File: src/rtl/instr_issuer_if.sv
// Command/handshake bundle between the host, the instruction issuer and the datapath control unit.
// The slave modport is the issuer's view; master is the host/harness side.
interface instr_issuer_if #(
    parameter int DATA_W  = 32,
    parameter int RADDR_W = 4,
    parameter int FUNC_W  = 3
);
    localparam int INSTR_W = FUNC_W + 2 * RADDR_W + DATA_W;

    logic               load_valid;
    logic [INSTR_W-1:0] load_instr;
    logic               load_ready;
    logic               start;
    logic               clear;
    logic               done;
    logic               w;
    logic [FUNC_W-1:0]  func;
    logic [RADDR_W-1:0] rx;
    logic [RADDR_W-1:0] ry;
    logic [DATA_W-1:0]  data;
    logic               busy;
    logic               halted;
    logic               err;
    logic [7:0]         issued_cnt;

    modport slave (
        input  load_valid, load_instr, start, clear, done,
        output load_ready, w, func, rx, ry, data, busy, halted, err, issued_cnt
    );

    modport master (
        output load_valid, load_instr, start, clear, done,
        input  load_ready, w, func, rx, ry, data, busy, halted, err, issued_cnt
    );
endinterface

File: src/rtl/instr_issuer.sv
// Instruction sequencer: buffers host words in a circular queue and issues them one per
// datapath handshake (w strobe out, done back), with a done timeout that latches an error.
module instr_issuer #(
    parameter int DATA_W  = 32,
    parameter int RADDR_W = 4,
    parameter int FUNC_W  = 3,
    parameter int DEPTH   = 16,
    parameter int TIMEOUT = 64
) (
    input  logic           clk,
    input  logic           reset,
    instr_issuer_if.slave  bus
);
    localparam int INSTR_W = FUNC_W + 2 * RADDR_W + DATA_W;
    localparam int PTR_W   = (DEPTH > 1) ? $clog2(DEPTH) : 1;
    localparam int CNT_W   = $clog2(DEPTH + 1);
    localparam int TMR_W   = (TIMEOUT > 1) ? $clog2(TIMEOUT) : 1;

    localparam logic [1:0] S_IDLE  = 2'd0;
    localparam logic [1:0] S_ISSUE = 2'd1;
    localparam logic [1:0] S_WAIT  = 2'd2;
    localparam logic [1:0] S_ERROR = 2'd3;

    logic [1:0]         state;
    logic [INSTR_W-1:0] mem [DEPTH];
    logic [PTR_W-1:0]   wr_ptr;
    logic [PTR_W-1:0]   rd_ptr;
    logic [CNT_W-1:0]   count;
    logic [TMR_W-1:0]   timer;
    logic [INSTR_W-1:0] head;
    logic               head_halt;
    logic               full;
    logic               empty;
    logic               push;
    logic               pop;

    assign head      = mem[rd_ptr];
    assign head_halt = (head[INSTR_W-1 -: FUNC_W] == {FUNC_W{1'b1}});
    assign full      = (count == CNT_W'(DEPTH));
    assign empty     = (count == '0);

    // The queue is frozen in ERROR, so the host sees no room there either.
    assign bus.load_ready = !full && (state != S_ERROR);
    assign push           = bus.load_valid && bus.load_ready && !bus.clear;
    assign pop            = (state == S_ISSUE) && !bus.clear;

    assign bus.busy   = (state == S_ISSUE) || (state == S_WAIT);
    assign bus.halted = pop && head_halt;

    // Pointers wrap naturally because DEPTH is a power of two.
    always_ff @(posedge clk or negedge reset) begin
        if (!reset) begin
            wr_ptr <= '0;
            rd_ptr <= '0;
            count  <= '0;
        end else if (bus.clear) begin
            wr_ptr <= '0;
            rd_ptr <= '0;
            count  <= '0;
        end else begin
            if (push) wr_ptr <= wr_ptr + 1'b1;
            if (pop)  rd_ptr <= rd_ptr + 1'b1;
            if (push && !pop)
                count <= count + 1'b1;
            else if (pop && !push)
                count <= count - 1'b1;
        end
    end

    always_ff @(posedge clk) begin
        if (push) mem[wr_ptr] <= bus.load_instr;
    end

    always_ff @(posedge clk or negedge reset) begin
        if (!reset) begin
            state          <= S_IDLE;
            bus.w          <= 1'b0;
            bus.func       <= '0;
            bus.rx         <= '0;
            bus.ry         <= '0;
            bus.data       <= '0;
            bus.err        <= 1'b0;
            bus.issued_cnt <= '0;
            timer          <= '0;
        end else begin
            bus.w <= 1'b0;
            if (bus.clear) begin
                state   <= S_IDLE;
                bus.err <= 1'b0;
            end else begin
                case (state)
                    S_IDLE: begin
                        if (bus.start && !empty) state <= S_ISSUE;
                    end
                    S_ISSUE: begin
                        if (head_halt) begin
                            state <= S_IDLE;
                        end else begin
                            {bus.func, bus.rx, bus.ry, bus.data} <= head;
                            bus.w          <= 1'b1;
                            bus.issued_cnt <= bus.issued_cnt + 1'b1;
                            timer          <= '0;
                            state          <= S_WAIT;
                        end
                    end
                    // done is checked before the limit so a reply on the last cycle still counts.
                    S_WAIT: begin
                        if (bus.done) begin
                            state <= empty ? S_IDLE : S_ISSUE;
                        end else if (timer == TMR_W'(TIMEOUT - 1)) begin
                            state   <= S_ERROR;
                            bus.err <= 1'b1;
                        end else begin
                            timer <= timer + 1'b1;
                        end
                    end
                    S_ERROR: state <= S_ERROR;
                    default: state <= S_IDLE;
                endcase
            end
        end
    end
endmodule

File: src/flat_wrapper.sv
// flat-port wrapper written by rule: the top's interface ports become plain ports
module instr_issuer_flat 
#(
    parameter int DATA_W  = 32,
    parameter int RADDR_W = 4,
    parameter int FUNC_W  = 3,
    parameter int DEPTH   = 16,
    parameter int TIMEOUT = 64
)
  (clk, reset, bus_load_valid, bus_load_instr, bus_start, bus_clear, bus_done, bus_load_ready, bus_w, bus_func, bus_rx, bus_ry, bus_data, bus_busy, bus_halted, bus_err, bus_issued_cnt);
  instr_issuer_if #(.DATA_W(DATA_W), .RADDR_W(RADDR_W), .FUNC_W(FUNC_W)) bus_i ();
  input  logic clk;
  input  logic reset;
  input wire logic [$bits(bus_i.load_valid)-1:0] bus_load_valid;
  input wire logic [$bits(bus_i.load_instr)-1:0] bus_load_instr;
  input wire logic [$bits(bus_i.start)-1:0] bus_start;
  input wire logic [$bits(bus_i.clear)-1:0] bus_clear;
  input wire logic [$bits(bus_i.done)-1:0] bus_done;
  output wire logic [$bits(bus_i.load_ready)-1:0] bus_load_ready;
  output wire logic [$bits(bus_i.w)-1:0] bus_w;
  output wire logic [$bits(bus_i.func)-1:0] bus_func;
  output wire logic [$bits(bus_i.rx)-1:0] bus_rx;
  output wire logic [$bits(bus_i.ry)-1:0] bus_ry;
  output wire logic [$bits(bus_i.data)-1:0] bus_data;
  output wire logic [$bits(bus_i.busy)-1:0] bus_busy;
  output wire logic [$bits(bus_i.halted)-1:0] bus_halted;
  output wire logic [$bits(bus_i.err)-1:0] bus_err;
  output wire logic [$bits(bus_i.issued_cnt)-1:0] bus_issued_cnt;
  assign bus_i.load_valid = bus_load_valid;
  assign bus_i.load_instr = bus_load_instr;
  assign bus_i.start = bus_start;
  assign bus_i.clear = bus_clear;
  assign bus_i.done = bus_done;
  assign bus_load_ready = bus_i.load_ready;
  assign bus_w = bus_i.w;
  assign bus_func = bus_i.func;
  assign bus_rx = bus_i.rx;
  assign bus_ry = bus_i.ry;
  assign bus_data = bus_i.data;
  assign bus_busy = bus_i.busy;
  assign bus_halted = bus_i.halted;
  assign bus_err = bus_i.err;
  assign bus_issued_cnt = bus_i.issued_cnt;
  instr_issuer #(.DATA_W(DATA_W), .RADDR_W(RADDR_W), .FUNC_W(FUNC_W), .DEPTH(DEPTH), .TIMEOUT(TIMEOUT)) u_core (.clk(clk), .reset(reset), .bus(bus_i));
endmodule
File: config.mk
export PLATFORM = ihp-sg13g2
export DESIGN_NAME = instr_issuer_flat
export DESIGN_NICKNAME = d
export VERILOG_FILES = /design/src/rtl/instr_issuer_if.sv /design/src/rtl/instr_issuer.sv /design/src/flat_wrapper.sv
export SDC_FILE = /design/constraint.sdc
export NUM_CORES = 1
export LEC_CHECK = 0
export ABC_CLOCK_PERIOD_IN_PS = 1900
export BUFFER_PORTS_ARGS = -buffer_cell sg13g2_buf_2
export CORE_ASPECT_RATIO = 1.4
export CORE_UTILIZATION = 50
export DETAILED_ROUTE_END_ITERATION = 16
export HOLD_SLACK_MARGIN = 0.15
export PLACE_DENSITY = 0.71
export SLEW_MARGIN = 5
export SYNTH_ARGS = -nofsm -noshare
export SYNTH_HDL_FRONTEND = slang
export SYNTH_SLANG_ARGS = --single-unit
File: constraint.sdc
create_clock -name clk -period 1.9 [get_ports clk]
set_input_delay 0.19 -clock clk [delete_from_list [all_inputs] [get_ports clk]]
set_output_delay 0.19 -clock clk [all_outputs]
set_load 0.02 [all_outputs]
==> metrics, run 1 <==
largest net degree at the start of global routing=17; routed wl Metal3=45.8 mm; CTS root buffer=buf_16; Worst-path clk slew=0.03 ns; Post-layout nets=3285; max-fanout violation count=1; Final Max Tran Viols=0; post-synthesis average cell area=29.3 µm²; GRT Total Usage=9.63%; commonest non-fill, non-tap cell in the layout=dfrbpq_1; setup TNS=0 ns; DRC=0; Detailed Route WL=116 mm; Final GP Congestion=0.467; status=finished, violations left; Yosys cell types=35; Hold Path End=u_core.wr_ptr[1]; Finished Core Util=59.6%; share of cells above drive strength 1=12.1%; RR Endpoint=u_core.bus.data[7]; NetSw=0.00825 W; most used routing layer=Metal2; number of port buffers=104; # rows=111; critical-path maximum fanout=8; switching portion of total power=17.7%; Post-Syn Area=64100 µm²; Die Span Y=459 µm; CTS tree=built; Finish-stage setup viols=0; clock latency at the later pin of the worst-skew pair=0.34 ns; initial antenna violation count=0; fin crit period=1.78 ns; Max Cap Viol=0; synthesis-stage register bit count=762; DP Wirelength=84.7 mm; failing checks=max-fanout violations; grt Metal2 use=25.7%; crit end category=flip-flop; CP peak stage delay=0.21 ns; post-synthesis sequential area ratio=58.2%; clk_skew=0.00877 ns; Max Freq=0.561 GHz; Tightest Pin Transition=0.492 ns; Yosys warning count=1; first-pass GRT wire length=172 mm; Power Dens Cells=616 nW/µm²; Area Overhead vs Synth=18.0%; H-Tree Level Count=4; crit path cell chain=buf_4 -> nor2b_1 -> nor2b_1 -> nor4_2 -> o21ai_1 -> buf_2 -> buf_1 -> nand2_2 -> inv_2 -> buf_8 -> buf_4 -> mux2_1; via count=20000; Worst EP required=2.12 ns; Crit Path Category=flip-flop to flip-flop; clock power share=28.6%; die area=155000 µm²; Metal2 WL=68.7 mm; Worst path slowest cell=dfrbpq_2; Routed Metal4 length=1.31 mm; combinational power share=15.8%; synthesized instance count=2193; Fin. Hold Viols=0; number of global-route vias before repair=21800; R2R cell count=12; Worst R2R Start=u_core.rd_ptr[0]; Final Cycle Share=93.9%; Core Area=127000 µm²; Internal Power=0.0384 W; ANT nets after route=0; commonest cells after routing, fill and taps aside=759 x dfrbpq_1, 725 x mux2_1, 688 x tiehi, 210 x buf_1, 196 x mux4_1; unrepaired setup endpoints after global routing=false; vias per cell=6.17; initial core utilization=50.6%; CP arrival=2.00 ns; WL/cell=35.8 µm; Chip Width=338 µm; Metal3 GRT Util=13.8%; tap cells=0; Flop pwr share=55.6%; Worst slew margin=80.4%; crit start category=flip-flop; grt ovf=0; Num CTS Buffers=113; Tightest Hold Check Type=primary input to flip-flop; Metal4 usage=0.102%; Hold Crit Depth=6; 1st-iter DRT viols=923; first-pass iteration count of the detailed router=5; Worst Hold Launch=bus_load_valid; Antenna Cells=0; Reg2Reg Setup Slack=0.12 ns; Worst VDD drop=12.7 mV; CTS max path bufs=3; Lkg Pwr=3760 nW; I/O pin cnt=105; clock sinks=762
-- kinds of logic (layout without fill, tap and decap cells) --
logic type / after synthesis / count (layout) / synth area share (%)
multiplexers: 947 / 947 / 33.0
other: 1 / 688 / 0.0113
AND/OR/NAND/NOR: 149 / 149 / 2.11
flip-flops: 762 / 762 / 58.2
XOR/XNOR: 22 / 22 / 0.498
buffers and inverters: 266 / 621 / 5.50
AO/OA/AOI/OAI: 46 / 46 / 0.726
-- synthesized netlist by cell type, drive strengths merged --
cell type | instances | share of area (%)
dfrbpq | 762 | 58
mux2 | 751 | 21
buf | 251 | 5.4
mux4 | 196 | 12
nor2 | 39 | 0.45
nand2 | 32 | 0.38
a22oi | 18 | 0.30
a21oi | 16 | 0.23
xnor2 | 16 | 0.36
inv | 15 | 0.13
nand3 | 14 | 0.20
nor2b | 14 | 0.20
nor3 | 10 | 0.16
and2 | 9 | 0.13
nand2b | 9 | 0.13
o21ai | 9 | 0.13
nand4 | 6 | 0.10
xor2 | 6 | 0.14
nor4 | 5 | 0.15
and3 | 4 | 0.079
a221oi | 3 | 0.068
and4 | 3 | 0.068
or2 | 3 | 0.042
nand3b | 1 | 0.020
tiehi | 1 | 0.011
-- power groups by stage --
| stage | registers, W | logic, W | clock network (W) |
|---|---|---|---|
| 2_1_floorplan | 0.0259 | 0.00575 | 0 |
| 3_3_place_gp | 0.0260 | 0.00710 | 0 |
| 3_5_place_dp | 0.0261 | 0.00721 | 0 |
| 4_1_cts | 0.0259 | 0.00738 | 0.0134 |
| 5_1_grt | 0.0261 | 0.00783 | 0.0139 |
| 6_report | 0.0259 | 0.00737 | 0.0133 |
-- worst max path at each step --
stage	from	endpoint	slack [ns]	depth (start not counted)
2_1_floorplan	u_core.rd_ptr[2]	u_core.bus.data[0]	0.44	7
3_3_place_gp	u_core.rd_ptr[1]	u_core.bus.issued_cnt[7]	0.04	9
3_5_place_dp	u_core.rd_ptr[1]	u_core.bus.issued_cnt[7]	-0.03	9
4_1_cts	u_core.rd_ptr[2]	bus_halted	0.004	8
5_1_grt	u_core.rd_ptr[2]	u_core.bus.data[7]	0.005	12
6_report	u_core.rd_ptr[0]	u_core.bus.data[7]	0.12	12
-- area by class of cell --
type	count	area [µm²]
clock buffers	114	5170
multi-input cells	1164	23300
inverters	15	85.3
tie cells	688	4990
fillers	5886	51200
flip-flops and latches	762	37300
repair buffers	492	4810
-- timing repair --
item / 4_1_cts / 5_1_grt
hold endpoints to repair: 223 / 0
endpoints found under the setup margin: 3 / 6
pin swaps: 2 / 7
setup buffers: 6 / 3
cloned: 0 / 0
hold buffers: 49 / 0
resized for setup: 8 / 5
-- critical path, delay by kind of cell, from the launching register on --
family / cells / cell delay (ns)
compound gates: 1 / 0.10
simple gates: 4 / 0.48
flops: 1 / 0.21
mux: 1 / 0.18
buf+inv: 6 / 0.68
-- sequential cells by signal, indices dropped and copies added (netlist names), 2 cells and up --
| register | count |
|---|---|
| u_core.wr_ptr | 4 |
| u_core.bus.func | 3 |
| u_core.mem | 688 |
| u_core.count | 5 |
| u_core.bus.issued_cnt | 8 |
| u_core.timer | 6 |
| u_core.bus.data | 32 |
| u_core.rd_ptr | 4 |
| u_core.bus.rx | 4 |
| u_core.state | 2 |
| u_core.bus.ry | 4 |
-- through the flow --
step	hold slack, ns	cell area (µm²)	setup WS (ns)	std cells	power [W]
after floorplan	0.260	69100	0.436	2880	0.0317
after global placement	0.275	69600	0.0421	3064	0.0331
after detailed placement	0.284	69600	-0.0265	3064	0.0333
after CTS	0.183	75600	0.00428	3233	0.0467
after global routing	0.197	75700	0.00523	3235	0.0479
final	0.254	75700	0.116	3235	0.0466
-- per-layer routing --
metal / vias up / share of wire (%)
Metal5: - / 0.00086
Metal4: 2 / 1.1
Metal3: 198 / 40
Metal2: 9499 / 59
Metal1: 10300 / -
Note: power is estimated with default switching activity, not from simulation.
==> run 2: changes to the inputs <==
GPL_ROUTABILITY_DRIVEN = 0   (was not set)
PLACE_DENSITY = 0.75   (was 0.71)
==> run 2 against run 1 <==
  * The run still ends with max-fanout violations unresolved
  * Hold slack lost 0.023 ns
  * Register-to-register slack lost 0.04 ns
  * Final cell count grew 0.65%
  * Clock skew grew 0.0072 ns
  * Non-clock buffer count grew 21
  * Routed wire length grew 1.7%
  * Critical path type is now flip-flop to output pin
  * Highest routed layer unchanged
==> metrics, run 2 (same netlist as run 1, synthesis figures left out) <==
status=finished, violations left; failing checks=max-fanout violations; area of placed instances=69600 µm²; first-pass GRT wire length=175 mm; DP Wirelength=87.8 mm; WL/cell=36.2 µm; ANT nets after route=0; die area=155000 µm²; clock sinks=762; Finish-stage setup viols=0; crit end category=output pin; routed wl Metal3=47.5 mm; grt ovf=0; Die Span Y=459 µm; largest register by flop count=u_core.mem; Chip Width=338 µm; Power Dens Cells=616 nW/µm²; share of cells above drive strength 1=11.7%; commonest non-fill, non-tap cell in the layout=dfrbpq_1; Num CTS Buffers=113; Detailed Route WL=118 mm; clock latency at the later pin of the worst-skew pair=0.36 ns; Area Overhead vs Synth=18.2%; max-fanout violation count=1; via count=20400; Metal4 usage=0.0969%; fin crit period=1.82 ns; tap cells=0; clk_skew=0.0159 ns; Fin. Hold Viols=0; Worst VDD drop=7.26 mV; crit path cell chain=buf_1 -> buf_2 -> inv_2 -> nor3_1 -> nor4_2 -> o21ai_1 -> buf_4 -> buf_8 -> nor3_2 -> buf_2; crit start category=flip-flop; CTS max path bufs=3; Final Cycle Share=95.9%; first-pass iteration count of the detailed router=4; Design Area, Final=75900 µm²; CP most frequent cell=buf_2; Worst EP required=1.71 ns; commonest cells after routing, fill and taps aside=757 x dfrbpq_1, 725 x mux2_1, 688 x tiehi, 244 x buf_1, 196 x mux4_1; Lkg Pwr=3770 nW; max reg flops=688; Metal3 GRT Util=14.5%; CTS tree=built; CP arrival=1.63 ns; H-Tree Level Count=4; Metal2 WL=68.3 mm; Worst-path clk slew=0.03 ns; vias per cell=6.27; Core Area=127000 µm²; DRC=0; Max Freq=0.549 GHz; unrepaired setup endpoints after global routing=true; Worst path slowest cell=dfrbpq_2; Tightest Pin Transition=0.476 ns; number of global-route vias before repair=22000; Tightest Hold Check Type=primary input to flip-flop; Worst slew margin=81.0%; most used routing layer=Metal2; top flop regs=u_core.mem (688), u_core.bus.data (32), u_core.bus.issued_cnt (8); grt Metal2 use=25.6%; CP peak stage delay=0.22 ns; # rows=111; critical-path maximum fanout=6; Top Family by Delay on Critical Path=buffers and inverters; number of port buffers=104; Antenna Cells=0; initial antenna violation count=0; Crit Path Category=flip-flop to output pin; worst hold slack=0.232 ns; Post-layout nets=3306; GRT Total Usage=9.82%; I/O pin cnt=105; 1st-iter DRT viols=1121; initial core utilization=50.6%; Buf/Inv on CP=6; Final Max Tran Viols=0; largest net degree at the start of global routing=17; Max Cap Viol=0; Routed Metal4 length=1.92 mm; CTS root buffer=buf_16
==> run 2: cell count changes in the layout (fill, tap and decap cells not counted) <==
cell,previous run,this run
buf_2,185,170
dfrbpq_1,759,757
buf_16,114,115
nand2_1,29,28
buf_4,36,38
nor2b_1,14,13
nor2b_2,0,1
buf_1,210,244
nand2_2,3,4
buf_8,12,11
dfrbpq_2,3,5
==> run 2: report_power, final <==
group / switching [W] / internal [W]
logic: 0.00277 / 0.00468
registers: 0.000962 / 0.0250
clock network: 0.00463 / 0.00871
==> run 2: repair_timing <==
| item | 4_1_cts | 5_1_grt |
|---|---|---|
| endpoints found under the hold margin | 185 | 5 |
| setup buffers | 5 | 13 |
| pin swaps | 6 | 8 |
| hold buffers | 47 | 2 |
| endpoints found under the setup margin | 1 | 100 |
| resized for setup | 20 | 11 |
==> run 2: path summary, 6_finish.rpt <==
| kind | start | end | slack [ns] | depth (start not counted) |
|---|---|---|---|---|
| hold reg to reg | u_core.bus.issued_cnt[7] | u_core.bus.issued_cnt[7] | 0.29 | 1 |
| hold / removal | bus_load_instr[1] | u_core.mem[15][1] | 0.23 | 3 |
| max in group asynchronous | reset | u_core.state[0] | 0.77 | 4 |
| min in group asynchronous | reset | u_core.bus.data[24] | 0.59 | 2 |
| setup reg to reg | u_core.rd_ptr[1] | u_core.bus.rx[2] | 0.08 | 8 |
| setup / recovery | u_core.rd_ptr[1] | bus_halted | 0.08 | 10 |
==> run 2: routing by layer <==
metal / part of all wire (%) / vias up
Metal2: 58 / 9833
Metal3: 40 / 267
Metal5: 0.0068 / -
Metal1: - / 10300
Metal4: 1.6 / 2
==> run 2: tightest hold or removal path: stages <==
cell and delay [ns]:
buf_2 0.06, buf_1 0.14, mux2_1 0.14
==> run 2: cell type report <==
class / count / area, µm²
tie cells: 688 / 4990
flip-flops and latches: 762 / 37300
fillers: 5836 / 51000
repair buffers: 513 / 4970
clock buffers: 114 / 5170
multi-input cells: 1164 / 23300
inverters: 15 / 85.3
==> run 2: per-stage QoR <==
step           setup TNS, ns  std cells  setup WS (ns)  power, W  utilization (%)
2_1_floorplan              0       2880          0.436    0.0317                -
3_3_place_gp               0       3075         0.0890    0.0332             54.8
3_5_place_dp               0       3075         0.0202    0.0334             54.8
4_1_cts                    0       3241        0.00385    0.0468             59.6
5_1_grt              -0.0645       3256        -0.0645    0.0480             59.8
6_report                   0       3256         0.0778    0.0467             59.8
